[config.mk]
export PLATFORM = asap7
export DESIGN_NAME = lv_pwm_fault_ctrl
export DESIGN_NICKNAME = d
export VERILOG_FILES = /design/src/rtl/lv_pwm_fault_ctrl.sv
export SDC_FILE = /design/constraint.sdc
export NUM_CORES = 1
export LEC_CHECK = 0
export BUFFER_PORTS_ARGS = -buffer_cell BUFx4_ASAP7_75t_R
export CAP_MARGIN = 40
export CORE_ASPECT_RATIO = 1.2
export CORE_MARGIN = 3
export CORE_UTILIZATION = 58
export CORNER = BC
export CTS_CLUSTER_SIZE = 16
export DETAILED_ROUTE_END_ITERATION = 8
export PLACE_DENSITY = 0.8
export REMOVE_ABC_BUFFERS = 1
export SETUP_SLACK_MARGIN = 5.0
export SYNTH_ARGS = -nofsm -noshare
export SYNTH_HDL_FRONTEND = slang
export SYNTH_SLANG_ARGS = --single-unit
[constraint.sdc]
# times in ps, capacitances in fF
create_clock -name i_clk -period 238 [get_ports i_clk]
set_input_delay 35.7 -clock i_clk [delete_from_list [all_inputs] [get_ports i_clk]]
set_output_delay 35.7 -clock i_clk [all_outputs]
set_load 0.5 [all_outputs]
[src/rtl/lv_pwm_fault_ctrl.sv]
// LV-side PWM fault controller: blanks mismatch errors around PWM edges,
// sequences IDLE/RUN/FAULT/REARM, gates the PWM output and keeps sticky status.
module lv_pwm_fault_ctrl #(
  parameter int CLK_M     = 48,
  parameter int BLANK_CYC = 1 * CLK_M,
  parameter int REARM_CYC = 10 * CLK_M
) (
  input  logic       i_clk,
  input  logic       i_rst_n,
  input  logic       i_pwm_en,
  input  logic       i_pwm_in,
  input  logic       i_mmerr,
  input  logic       i_dterr,
  input  logic       i_mmerr_mask,
  input  logic       i_dterr_mask,
  input  logic       i_fault_clr,
  output logic       o_pwm_out,
  output logic       o_fault_int,
  output logic       o_mmerr_sts,
  output logic       o_dterr_sts,
  output logic [1:0] o_state
);

  localparam logic [1:0] S_IDLE  = 2'd0;
  localparam logic [1:0] S_RUN   = 2'd1;
  localparam logic [1:0] S_FAULT = 2'd2;
  localparam logic [1:0] S_REARM = 2'd3;

  localparam int BW = $clog2(BLANK_CYC + 1);
  localparam int RW = (REARM_CYC > 1) ? $clog2(REARM_CYC) : 1;

  logic [1:0]    state_q, state_d;
  logic          pwm_in_q;
  logic [BW-1:0] blank_cnt_q, blank_cnt_d;
  logic [RW-1:0] rearm_cnt_q, rearm_cnt_d;
  logic          mm_sts_q, mm_sts_d;
  logic          dt_sts_q, dt_sts_d;

  logic pwm_edge, blank_active, src_mm, src_dt, src_any;
  logic in_run, in_fault, in_rearm, mm_hit, dt_hit, hit, clr_eff;

  always_comb begin
    pwm_edge     = i_pwm_in ^ pwm_in_q;
    blank_active = (blank_cnt_q != '0);
    src_mm       = i_mmerr & ~i_mmerr_mask;
    src_dt       = i_dterr & ~i_dterr_mask;
    src_any      = src_mm | src_dt;
    in_run       = (state_q == S_RUN);
    in_fault     = (state_q == S_FAULT);
    in_rearm     = (state_q == S_REARM);
    mm_hit       = src_mm & ~blank_active & in_run;
    dt_hit       = src_dt & in_run;
    hit          = mm_hit | dt_hit;
    // A clear rejected because an error is still present leaves status untouched.
    clr_eff      = i_fault_clr & ~(in_fault & src_any);
  end

  always_comb begin
    blank_cnt_d = blank_cnt_q;
    if (pwm_edge) begin
      blank_cnt_d = BW'(BLANK_CYC);
    end else if (blank_active) begin
      blank_cnt_d = blank_cnt_q - BW'(1);
    end
  end

  always_comb begin
    state_d     = state_q;
    rearm_cnt_d = rearm_cnt_q;
    case (state_q)
      S_IDLE: begin
        if (i_pwm_en) state_d = S_RUN;
      end
      S_RUN: begin
        if (hit) state_d = S_FAULT;
        else if (!i_pwm_en) state_d = S_IDLE;
      end
      S_FAULT: begin
        if (i_fault_clr && !src_any) begin
          state_d     = S_REARM;
          rearm_cnt_d = RW'(REARM_CYC - 1);
        end
      end
      S_REARM: begin
        // Errors during the hold bypass blanking and send the channel back to FAULT.
        if (src_any) begin
          state_d = S_FAULT;
        end else if (rearm_cnt_q == '0) begin
          state_d = i_pwm_en ? S_RUN : S_IDLE;
        end else begin
          rearm_cnt_d = rearm_cnt_q - RW'(1);
        end
      end
      default: state_d = S_IDLE;
    endcase
  end

  always_comb begin
    mm_sts_d = mm_hit | (in_rearm & src_mm) | (mm_sts_q & ~clr_eff);
    dt_sts_d = dt_hit | (in_rearm & src_dt) | (dt_sts_q & ~clr_eff);
  end

  always_ff @(posedge i_clk or negedge i_rst_n) begin
    if (!i_rst_n) begin
      state_q     <= S_IDLE;
      pwm_in_q    <= 1'b0;
      blank_cnt_q <= '0;
      rearm_cnt_q <= '0;
      mm_sts_q    <= 1'b0;
      dt_sts_q    <= 1'b0;
    end else begin
      state_q     <= state_d;
      pwm_in_q    <= i_pwm_in;
      blank_cnt_q <= blank_cnt_d;
      rearm_cnt_q <= rearm_cnt_d;
      mm_sts_q    <= mm_sts_d;
      dt_sts_q    <= dt_sts_d;
    end
  end

  assign o_pwm_out   = i_pwm_in & in_run & ~hit;
  assign o_fault_int = mm_sts_q | dt_sts_q;
  assign o_mmerr_sts = mm_sts_q;
  assign o_dterr_sts = dt_sts_q;
  assign o_state     = state_q;

endmodule

# Word-level counts from Yosys, hierarchy flattened
# Index checks and enable logic that the tools add are counted.
[word_totals] elab_cells=67 regBits=20 out_inout_bits=6 inputBits=9
[op_classes] mux=14 n_reduce_logical=9 n_bitwise=27 addsub=2 eq_ne=9
[ops] cell="$mux 9" count=3
[ops] cell="$pmux 9 s2" count=1
[ops] cell="$and 1x1->1" count=13
[ops] cell="$mux 2" count=6
[ops] cell="$mux 6" count=2
[ops] cell="$logic_not 9->1" count=1
[ops] cell="$sub 9x1->9 const B" count=1
[ops] cell="$pmux 2 s4" count=1
[ops] cell="$reduce_and 4->1" count=2
[ops] cell="$or 1x1->1" count=7
[ops] cell="$ne 2x2->1 const B" count=3
[ops] cell="$ne 3x2->1 const B" count=2
[ops] cell="$not 1->1" count=6
[ops] cell="$reduce_bool 6->1" count=1
[ops] cell="$sub 6x1->6 const B" count=1
[ops] cell="$eq 2x2->1 const B" count=2
[ops] cell="$reduce_bool 2->1" count=2
[ops] cell="$eq 2x1->1 const B" count=1
[ops] cell="$logic_not 2->1" count=1
[ops] cell="$ne 2x1->1 const B" count=1
[ops] cell="$logic_and 1x1->1" count=1
[ops] cell="$logic_not 1->1" count=1
[ops] cell="$mux 1" count=1
[ops] cell="$xor 1x1->1" count=1

# Longest topological paths before layout
# Gate-level depths: netlist of run 1.
[depth] ltp_word=9 ltp_mapped=6 ltp_nobuf=5

# Least setup slack after synthesis of run 1
# Ideal clock, no wire load.
[synth_path] kind="register to register" start="register rearm_cnt_q[0]" end="register state_q[1] (netlist: o_state[1])" path_buffers=0 arrival_ps=172.2 path_slack_ps=51.1 required_ps=223.3 stages_incl_launch_ff=6 period_less_slack_ps=186.9 setup_time_ps=14.7 cell_sequence="DFFASRHQNx1 AND5x2 NAND2x2 NAND3x1 AND5x1 AO21x2"
[synth_between] elab_chain_len=3
[synth_lines] item="from (decl)" line_no="35" text="logic [RW-1:0] rearm_cnt_q, rearm_cnt_d;"
[synth_lines] item="from (signal assigned)" line_no="115" text="rearm_cnt_q <= rearm_cnt_d;"
[synth_lines] item="$logic_not 9->1" line_no="88" text="end else if (rearm_cnt_q == '0) begin"
[synth_lines] item="$ne 3x2->1 (no line)"
[synth_lines] item="$reduce_and 4->1 (no line)"
[synth_lines] item="to (signal assigned)" line_no="112" text="state_q <= state_d;"
[synth_lines] item="to (decl)" line_no="32" text="logic [1:0] state_q, state_d;"
# No other way between the ends.
# A chain may end at the register's enable or synchronous reset.

# Worst setup path after layout of run 1
[layout_path] start="register blank_cnt_q[0]" end="output o_pwm_out"
[layout_between] elab_chain_len=7
[layout_lines] item="from (decl)" line_no="34" text="logic [BW-1:0] blank_cnt_q, blank_cnt_d;"
[layout_lines] item="from (signal assigned)" line_no="114" text="blank_cnt_q <= blank_cnt_d;"
[layout_lines] item="$reduce_bool 6->1" line_no="44" text="blank_active = (blank_cnt_q != '0);"
[layout_lines] item="$not 1->1" line_no="51" text="mm_hit = src_mm & ~blank_active & in_run;"
[layout_lines] item="$and 1x1->1 (2 in a row)" line_no="51"
[layout_lines] item="$or 1x1->1" line_no="53" text="hit = mm_hit | dt_hit;"
[layout_lines] item="$not 1->1" line_no="121" text="assign o_pwm_out = i_pwm_in & in_run & ~hit;"
[layout_lines] item="$and 1x1->1" line_no="121"
[layout_lines] item="to (decl)" line_no="17" text="output logic o_pwm_out,"
# No other way between the ends.

==> results of run 1 <==
through the flow:
step / hold slack, ps / instances / area (um2) / util (%)
floorplan: 18.80 / 141 / 18.44 / -
global placement: 41.17 / 198 / 21.18 / 74.40
detailed placement: 42.32 / 198 / 21.18 / 74.40
CTS: 2.210 / 207 / 21.91 / 76.96
global route: 0.9694 / 208 / 22.00 / 77.27
finish: 1.291 / 208 / 22.00 / 77.27
cell type report:
class | count | area share, %
tie cells | 20 | 3.976
inverters | 18 | 3.777
well taps | 42 | 5.567
clock buffers | 3 | 0.9940
flip-flops and latches | 20 | 34.46
clock inverters | 1 | 0.3313
multi-input cells | 83 | 41.62
repair buffers | 21 | 9.278
cells in the final DEF, fill, tap and decap left out, types with 2 or more instances in the layout:
master	instances
AND2x2	8
AND3x1	4
AND4x1	2
AND5x2	2
AO21x1	11
AO221x1	3
BUFx2	3
BUFx3	7
BUFx4	14
DFFASRHQNx1	20
INVx1	15
INVx2	3
NAND2x1	7
NAND3x1	2
NOR2x1	4
OA211x2	2
OA21x2	13
OAI21x1	3
OAI22x1	2
OR2x2	2
OR3x1	3
OR3x2	3
TIEHIx1	20
metal layers:
metal,vias up,global-route usage [%],part of all wire (%)
M1,502,-,-
M2,723,5.648,29
M3,74,7.616,55
M4,17,1.457,9.5
M5,0,1.358,5.4
M6,0,0,0
M7,-,0,0
registers in the layout (all words and copies together) (netlist names):
signal and count:
o_state 2, o_dterr_sts 1, rearm_cnt_q 9, pwm_in_q 1, o_mmerr_sts 1, blank_cnt_q 6
timing repair:
action	4_1_cts	5_1_grt
setup buffers	5	1
endpoints found under the setup margin	1	1
pin swaps	0	1
hold endpoints to repair	0	0
cell families after synthesis:
logic type                after synthesis  synth area share (%)
and+or+nand+nor                        42                 25.04
AOI/OAI and AO/OA                      40                 25.29
buffers and inverters                  21                 6.117
DFF                                    20                 42.41
xor gates and xnor gates                1                0.8972
other                                   1                0.2447
worst reg2reg max path, stage delays in order, from the launching register on:
cell and delay [ps]:
DFFASRHQNx1 58, AND5x2 41, NAND2x2 10, NAND3x1 32, AND5x1 36, AO21x2 13
worst min-delay path by stage:
stage / cells after the start / from / to / slack, ps
after global routing: 1 / i_rst_n / o_state[0] / 1
after global placement: 1 / o_dterr_sts / o_dterr_sts / 41
after detailed placement: 1 / o_dterr_sts / o_dterr_sts / 42
after floorplan: 0 / i_rst_n / blank_cnt_q[0] / 19
final: 1 / i_rst_n / o_state[0] / 1
after CTS: 1 / i_rst_n / o_state[0] / 2
power groups by stage:
stage                     Sequential [mW]  Combinational (mW)  Clock (mW)
after global routing                0.238               0.263      0.0648
after detailed placement            0.243               0.232           0
after CTS                           0.234               0.249      0.0618
final                               0.235               0.252      0.0617
after global placement              0.242               0.228           0
after floorplan                     0.239               0.175           0
==> summary.md, run 1 <==
| Metric | Value |
|---|---|
| Final period util | `~96%` |
| Capturing element type of the critical path | `output port` |
| Worst Tran Pin Value | `69.24 ps` |
| Period minus WS final | `228.4 ps` |
| Leakage | `10.99 nW` |
| Primary FF master, synth | `DFFASRHQNx1` |
| Clock sinks | `20` |
| Register area | `about 7.6 um2` |
| Top post-synthesis cells by area | `DFFASRHQNx1, OA21x2, AO21x1, AND2x2, INVx1` |
| Startpoint Class | `flip-flop` |
| Critical Path AT | `approximately 190 ps` |
| Largest net degree at the start of global routing | `21` |
| CP max stage delay | `~48 ps` |
| Synth unique cells | `34` |
| Top-count cell post-synth | `DFFASRHQNx1` |
| Worst-Skew Late Latency | `roughly 35 ps` |
| First-pass GRT wire length | `around 600 um` |
| Routed wire per std cell | `~1.8 um` |
| Cts repair resizes | `0` |
| Sw Share | `between 30 and 40%` |
| Setup_tns | `0 ps` |
| Clock power frac | `about 11%` |
| Post-DP HPWL | `approximately 280 um` |
| Largest area contributor in the netlist | `DFFASRHQNx1` |
| Share of cells above drive strength 1 | `39.16%` |
| Reg2reg start | `rearm_cnt_q[0]` |
| Internal power | `0.3358 mW` |
| Core area | `approximately 28 um2` |
| Iter 0 DRT Violations | `42` |
| Setup Viol. Count Final | `0` |
| Status | `complete, no violations` |
| Vias in the first global route | `1335` |
| Reg2reg end | `o_state[1]` |
| Most frequent cells after synthesis | `DFFASRHQNx1, INVx1, OA21x2` |
| End of the critical path | `o_pwm_out` |
| Critical Path Source | `blank_cnt_q[0]` |
| Mapped Cells | `125` |
| Post-DRT Antenna Nets | `0` |
| Async set or reset register ratio after synthesis | `between 90% and 100%` |
| Router iterations before antenna repair | `4` |
| Num CTS Buffers | `3` |
| Fmax | `roughly 4400 MHz` |
| Mapped Area | `around 18 um2` |
| Die width | `between 10 and 15 um` |
| Drt drc | `0` |
| CP Buf/Inv Count | `1` |
| Max Root-Sink Buffers | `2` |
| Synth-to-layout area growth | `23.08%` |
| Final-stage net count | `approximately 180` |
| Slowest CP cell | `DFFASRHQNx1` |
| Final wirelength | `roughly 370 um` |
| Reg2Reg Depth | `5` |
| Sequential share of the synthesized area | `42.41%` |
| Flop pwr share | `42.8%` |
| Post-synth top area share | `between 40% and 50%` |
| Register bit total from synthesis | `20` |
| Die Ht | `approximately 12 um` |
| Clk_skew | `approximately 3.2 ps` |
| Worst min path class | `input pin to async pin` |
| Max VDD drop | `~0.014 V` |
| Worst-path clk slew | `27 ps` |
| Post-route setup slack | `9.639 ps` |
| Total grt overflow | `0` |
| Area of the multi-input gates | `9.156 um2` |
| Synth Area per Inst | `approximately 0.14 um2` |
| Post-CTS Hold Buffers | `0` |
| Cells along the critical path | `AND5x2 > AND4x1 > NOR2x1 > AND2x2 > BUFx4` |
| Critical path class | `flip-flop to output port` |
| Place WS | `40.70 ps` |
| Initial core utilization | `~63%` |
| Final hold violations | `0` |
| Htree depth | `1` |
| CTS tree | `built` |
| Critical path depth in cells | `5` |
| Number of inserted diodes | `0` |
| Syn. warnings | `1` |
| CP max FO | `4` |
| Wl on M2 | `around 110 um` |
| Max-cap viol count | `0` |
| Max Slew Vio Count | `0` |
| M4 wire len | `around 35 um` |
| RSZ-0062 raised after global routing | `no` |
| Gpl congestion | `just over 0.5` |
| Port Buffer Count | `14` |
| Reg2Reg Setup Slack | `between 30 and 40 ps` |
| Combinational share of power | `around 46%` |
| Relative slew margins | `78.36%` |
| CP top delay family | `simple AND/OR/NAND/NOR gates` |
| Total design power | `roughly 0.55 mW` |
| # IOs | `15` |
| Total Routing Usage GR | `approximately 3.3%` |
| Number of core rows | `21` |
| Via density | `around 6.3` |
| P per Cell Area | `about 25000 nW/um2` |
| Die area | `roughly 130 um2` |
| Req. time, crit path | `a little over 200 ps` |
| NetSw | `0.2130 mW` |
| Clk root buf | `BUFx2` |
| M3 wire len | `roughly 200 um` |
| DR vias | `around 1300` |
| Filler cells | `between 150 and 200` |
(Power assumes the default switching activity.)
==> run 2: changes to the inputs <==
--- a/config.mk
+++ b/config.mk
@@ -6,14 +6,13 @@
 export NUM_CORES = 1
 export LEC_CHECK = 0
 export BUFFER_PORTS_ARGS = -buffer_cell BUFx4_ASAP7_75t_R
-export CAP_MARGIN = 40
+export CAP_MARGIN = 20
 export CORE_ASPECT_RATIO = 1.2
 export CORE_MARGIN = 3
-export CORE_UTILIZATION = 58
+export CORE_UTILIZATION = 35
 export CORNER = BC
 export CTS_CLUSTER_SIZE = 16
 export DETAILED_ROUTE_END_ITERATION = 8
-export PLACE_DENSITY = 0.8
 export REMOVE_ABC_BUFFERS = 1
 export SETUP_SLACK_MARGIN = 5.0
 export SYNTH_ARGS = -nofsm -noshare
==> run 2 against run 1 <==
Effect of this change:
- flip-flop and latch count unchanged
- first-iteration DRC count up 17%
- fmax up 0.15%
- global-route usage down 0.85 points
- critical path depth unchanged
- clock power up 24%
- largest power group unchanged
==> summary.md, run 2 (same netlist as run 1, synthesis figures left out) <==
| Metric | Value |
|---|---|
| Place WS | `40.87 ps (+0.1606 ps)` |
| Die area | `173.2 um2 (+30%)` |
| Req. time, crit path | `202 ps (about the same)` |
| Total Routing Usage GR | `2.484% (-0.85 points)` |
| Gpl congestion | `0.4780 (-5.4%)` |
| Share of cells above drive strength 1 | `39.88% (+0.72 points)` |
| Setup Viol. Count Final | `0 (unchanged)` |
| Total grt overflow | `0 (unchanged)` |
| Reg2reg end | `o_state[1]` |
| Worst Tran Pin Value | `64.24 ps (-5.006 ps)` |
| Worst min path class | `input pin to async pin` |
| Core area | `48.99 um2 (+72%)` |
| Leakage | `11.33 nW (+3.1%)` |
| Worst-path clk slew | `25 ps (-2 ps)` |
| Critical Path AT | `192 ps (about the same)` |
| Worst-Skew Late Latency | `35 ps (about the same)` |
| Post-DRT Antenna Nets | `0 (unchanged)` |
| Status | `complete, no violations` |
| Number of inserted diodes | `0 (unchanged)` |
| Die width | `12.52 um (+13%)` |
| Clk root buf | `BUFx2` |
| Reg2Reg Setup Slack | `38 ps (about the same)` |
| Largest register by flop count | `rearm_cnt_q` |
| Fmax | `4386 MHz (+0.15%)` |
| Top sig layer | `M5` |
| Final hold violations | `0 (unchanged)` |
| First-pass GRT wire length | `559 um (-7.0%)` |
| Relative slew margins | `79.93% (+1.6 points)` |
| Final-stage net count | `178 (+1.1%)` |
| RSZ-0062 raised after global routing | `no` |
| Largest net degree at the start of global routing | `21 (unchanged)` |
| Max-cap viol count | `0 (unchanged)` |
| Router iterations before antenna repair | `4 (unchanged)` |
| Capturing element type of the critical path | `output port` |
| Reg2reg start | `rearm_cnt_q[0]` |
| Htree depth | `1 (unchanged)` |
| Initial core utilization | `36.49% (-26 points)` |
| Number of core rows | `28 (+33%)` |
| Port Buffer Count | `14 (unchanged)` |
| Clock sinks | `20 (unchanged)` |
| DR vias | `1294 (-1.7%)` |
| Critical path class | `flip-flop to output port` |
| Final wirelength | `347 um (-5.7%)` |
| Cells along the critical path | `AND5x2 > AND4x1 > NOR2x1 > AND2x2 > BUFx4` |
| P per Cell Area | `24850 nW/um2 (-0.39%)` |
| Most frequent cells in the layout | `DFFASRHQNx1, TIEHIx1, INVx1` |
| M3 wire len | `177 um (-13%)` |
| CP max FO | `3 (-1)` |
| CP max stage delay | `50 ps (+2 ps)` |
| Num CTS Buffers | `3 (unchanged)` |
| Iter 0 DRT Violations | `49 (+17%)` |
| CTS tree | `built` |
| Period minus WS final | `228.0 ps (-0.3422 ps)` |
| Max reg flops | `9 (unchanged)` |
| Die Ht | `13.83 um (+14%)` |
| Wl on M2 | `121 um (+13%)` |
| Hold_ws | `2.627 ps (+1.336 ps)` |
| Via density | `5.777 (-8.7%)` |
| Max Root-Sink Buffers | `2 (unchanged)` |
| Setup_tns | `0 ps (unchanged)` |
| # IOs | `15 (unchanged)` |
| Startpoint Class | `flip-flop` |
| Reg2Reg Depth | `5 (unchanged)` |
| Cts repair resizes | `0 (unchanged)` |
| Filler cells | `249 (+62%)` |
| CP Buf/Inv Count | `1 (unchanged)` |
| CP top delay family | `simple AND/OR/NAND/NOR gates` |
| Final period util | `95.81% (-0.14 points)` |
| Synth-to-layout area growth | `26.92%` |
| Post-route setup slack | `9.981 ps (+0.3422 ps)` |
| Clk_skew | `3.440 ps (+0.2648 ps)` |
| Routed wire per std cell | `1.549 um (-12%)` |
| M4 wire len | `35 um (unchanged)` |
| Vias in the first global route | `1177 (-12%)` |
| Slowest CP cell | `DFFASRHQNx1` |
| Max VDD drop | `0.003484 V (-74%)` |
| Max Slew Vio Count | `0 (unchanged)` |
| Post-DP HPWL | `266.5 um (-5.7%)` |
| Drt drc | `0 (unchanged)` |
[run 2: changes by cell type in the layout (fill, tap and decap cells not counted)]
cell / delta
INVx3: -1
BUFx3: +2
BUFx8: +1
[run 2: power breakdown]
part	switching [mW]	total [mW]	internal, mW	leakage, nW
clock	0.0404	0.0764	0.0360	0.283
combinational	0.115	0.259	0.144	8.70
sequential	0.0528	0.228	0.175	2.35
total	0.208	0.564	0.356	11.3
[run 2: area by class of cell]
cell class / instances / area [um2] / area share (%)
Tie cell: 20 / 0.8748 / 3.856
Tap cell: 56 / 1.633 / 7.198
Multi-Input combinational cell: 83 / 9.156 / 40.36
Sequential cell: 20 / 7.582 / 33.42
Inverter: 18 / 0.8311 / 3.663
Clock buffer: 4 / 0.3937 / 1.735
Timing Repair Buffer: 23 / 2.216 / 9.769
[run 2: how the worst max path moves through the flow]
stage                               from    endpoint  slack [ps]  cells past startpoint
after global placement    blank_cnt_q[0]   o_pwm_out          41                      5
after detailed placement  rearm_cnt_q[0]  o_state[1]          41                      5
final                     blank_cnt_q[4]   o_pwm_out          10                      5
after CTS                 blank_cnt_q[2]   o_pwm_out           7                      5
after global routing      blank_cnt_q[4]   o_pwm_out           5                      5
after floorplan           rearm_cnt_q[0]  o_state[1]          51                      5
[run 2: worst reg2reg max path, stage delays in order, from the launching register on]
cell and delay, ps:
DFFASRHQNx1 58, AND5x2 41, NAND2x2 9, NAND3x1 33
AND5x1 37, AO21x2 13
[run 2: through the flow]
step / instances / area, um2 / util [%] / power [mW]
2_1_floorplan: 141 / 18.44 / - / 0.4143
3_3_place_gp: 212 / 21.59 / 44.08 / 0.4713
4_1_cts: 220 / 22.34 / 45.60 / 0.5561
5_1_grt: 224 / 22.69 / 46.31 / 0.5861
3_5_place_dp: 212 / 21.59 / 44.08 / 0.4731
6_report: 224 / 22.69 / 46.31 / 0.5636
[run 2: timing repair]
action                                  CTS  global route
endpoints found under the setup margin    1             1
pin swaps                                 1             2
hold buffers                              0             0
setup buffers                             4             4
[run 2: per-layer routing]
metal  global-route usage (%)  vias to the layer above
M1                          -                      506
M5                     0.9626                        0
M3                      4.843                       60
M4                      1.387                       12
M7                          0                        -
M2                      4.935                      716
M6                          0                        0
==> run 3: changes to the inputs <==
--- a/config.mk
+++ b/config.mk
@@ -11,6 +11,7 @@
 export CORE_MARGIN = 3
 export CORE_UTILIZATION = 35
 export CORNER = BC
+export CTS_BUF_LIST = BUFx2_ASAP7_75t_R BUFx4_ASAP7_75t_R BUFx8_ASAP7_75t_R
 export CTS_CLUSTER_SIZE = 16
 export DETAILED_ROUTE_END_ITERATION = 8
 export REMOVE_ABC_BUFFERS = 1
==> constraint.sdc (replaced) <==
# times in ps, capacitances in fF
create_clock -name i_clk -period 287 [get_ports i_clk]
set_input_delay 43.05 -clock i_clk [delete_from_list [all_inputs] [get_ports i_clk]]
set_output_delay 43.05 -clock i_clk [all_outputs]
set_load 0.5 [all_outputs]
==> run 3 against run 2 <==
Effect of this change:
- critical path depth did not move
- final area fell by 3.5%
- largest power group is now registers
- via count fell by 4.4%
- critical endpoint unchanged
- sequential power fell by 14%
- die area did not move
==> summary.md, run 3 (same netlist as run 1, synthesis figures left out) <==
| Metric | Value |
|---|---|
| Reg2Reg Setup Slack | `88 ps (+50 ps)` |
| Largest register by flop count | `rearm_cnt_q` |
| # IOs | `15 (unchanged)` |
| Initial core utilization | `36.49% (unchanged)` |
| Worst Tran Pin Value | `61.54 ps (-2.697 ps)` |
| Post-DRT Antenna Nets | `0 (unchanged)` |
| Vias in the first global route | `1178 (+0.085%)` |
| Period minus WS final | `approximately 250 ps` |
| Fmax | `4048 MHz` |
| Setup Viol. Count Final | `0 (unchanged)` |
| Setup_tns | `0 ps (unchanged)` |
| Clock sinks | `20 (unchanged)` |
| Die area | `173.2 um2 (unchanged)` |
| Final hold violations | `0 (unchanged)` |
| Post-CTS Hold Buffers | `0 (unchanged)` |
| Total grt overflow | `0 (unchanged)` |
| Post-CTS Setup Bufs | `0 (-4)` |
| Routed wire per std cell | `1.630 um (+5.2%)` |
| Cts repair resizes | `0 (unchanged)` |
| Number of core rows | `28 (unchanged)` |
| Worst-Skew Late Latency | `36 ps (about the same)` |
| Final period util | `86.08%` |
| DR vias | `1237 (-4.4%)` |
| Worst min path class | `input pin to async pin` |
| Req. time, crit path | `244 ps (+42 ps)` |
| Filler cells | `254 (+2.0%)` |
| NetSw | `0.1723 mW (-17%)` |
| Internal power | `0.2688 mW (-24%)` |
| RSZ-0062 raised after global routing | `no` |
| Max-cap viol count | `0 (unchanged)` |
| Share of cells above drive strength 1 | `36.88% (-3.0 points)` |
| Clk root buf | `BUFx2` |
| Post-layout util | `44.67% (-1.6 points)` |
| Die Ht | `13.83 um (unchanged)` |
| Clk_skew | `2.969 ps (-0.4710 ps)` |
| Via density | `5.727 (-0.86%)` |
| Die width | `12.52 um (unchanged)` |
| Status | `complete, no violations` |
| Largest net degree at the start of global routing | `21 (unchanged)` |
| Port Buffer Count | `14 (unchanged)` |
| Max Root-Sink Buffers | `2 (unchanged)` |
| Relative slew margins | `80.77% (+0.84 points)` |
| Iter 0 DRT Violations | `55 (+12%)` |
| Reg2reg end | `o_state[1]` |
| Leakage | `10.47 nW (-7.6%)` |
| CTS tree | `built` |
| First-pass GRT wire length | `554 um (-0.89%)` |
| Capturing element type of the critical path | `output port` |
| CP max FO | `6 (+3)` |
| P per Cell Area | `20160 nW/um2 (-19%)` |
| Synth-to-layout area growth | `22.43%` |
| Final wirelength | `352 um (+1.4%)` |
| Critical Path AT | `204 ps (+12 ps)` |
| Total Routing Usage GR | `2.472% (-0.012 points)` |
| Max Slew Vio Count | `0 (unchanged)` |
| Startpoint Class | `flip-flop` |
| Worst-path clk slew | `29 ps (+4 ps)` |
| Drt drc | `0 (unchanged)` |
| Number of inserted diodes | `0 (unchanged)` |
| Num CTS Buffers | `3 (unchanged)` |
| Most frequent cells in the layout | `DFFASRHQNx1, TIEHIx1, INVx1` |
| Core area | `48.99 um2 (unchanged)` |
| Reg2Reg Depth | `5 (unchanged)` |
| Flop pwr share | `44.6% (+4.1 points)` |
| Reg2reg start | `rearm_cnt_q[0]` |
| Router iterations before antenna repair | `2 (-2)` |
| Total design power | `0.4411 mW (-22%)` |
| Critical path class | `flip-flop to output port` |
| Clock power frac | `11.9% (-1.7 points)` |
| Gpl congestion | `0.4786 (+0.13%)` |
| Htree depth | `1 (unchanged)` |
| Combinational share of power | `43.5% (-2.5 points)` |
| Max VDD drop | `0.002705 V (-22%)` |
| Final-stage net count | `170 (-4.5%)` |
| Post-DP HPWL | `278.9 um (+4.7%)` |
| Max reg flops | `9 (unchanged)` |
| Sw Share | `39.06% (+2.2 points)` |
run 3: cell types whose count changed in the layout (fill, tap and decap cells not counted):
cell,before,now
BUFx3,9,1
INVx3,0,1
BUFx8,1,0
run 3: power by group through the flow:
stage,Sequential [mW],Combinational [mW],Clock [mW]
3_5_place_dp,0.200,0.194,0
3_3_place_gp,0.199,0.192,0
6_report,0.197,0.192,0.0523
4_1_cts,0.197,0.194,0.0538
2_1_floorplan,0.199,0.145,0
5_1_grt,0.201,0.201,0.0565
run 3: area by class of cell:
type,instances,area [um2],share of cell area (%)
clock inverters,1,0.07290,0.3331
inverters,18,0.8311,3.797
multi-input cells,83,9.156,41.84
flip-flops and latches,20,7.582,34.64
repair buffers,15,1.516,6.929
clock buffers,3,0.2187,0.9993
well taps,56,1.633,7.462
tie cells,20,0.8748,3.997
run 3: worst max path at each step:
stage	startpoint	slack (ps)	to	cells after the start
floorplan	rearm_cnt_q[0]	100	o_state[1]	5
finish	blank_cnt_q[0]	40	o_pwm_out	5
global route	blank_cnt_q[0]	33	o_pwm_out	5
global placement	blank_cnt_q[0]	83	o_pwm_out	5
CTS	blank_cnt_q[0]	39	o_pwm_out	5
detailed placement	blank_cnt_q[0]	83	o_pwm_out	5
run 3: routing by layer:
| metal | up-vias | global-route usage (%) | wire length, um |
|---|---|---|---|
| M5 | 0 | 0.9626 | 15 |
| M6 | 0 | 0 | 0 |
| M2 | 690 | 5.015 | 133 |
| M4 | 9 | 1.410 | 32 |
| M3 | 48 | 4.706 | 170 |
| M1 | 490 | - | - |
| M7 | - | 0 | 0 |
run 3: worst max-delay path, stage by stage, from the launching register on:
cell,delay [ps]
DFFASRHQNx1,60
AND5x2,35
AND4x1,27
NOR2x1,13
AND2x2,16
BUFx4,17
run 3: through the flow:
step	hold WS [ps]	instances	cell area [um2]	setup WS, ps
3_3_place_gp	41.99	212	21.59	82.82
6_report	7.737	216	21.88	39.96
3_5_place_dp	42.51	212	21.59	82.84
2_1_floorplan	26.15	141	18.44	100.1
4_1_cts	8.879	216	21.88	38.73
5_1_grt	6.447	216	21.88	33.13
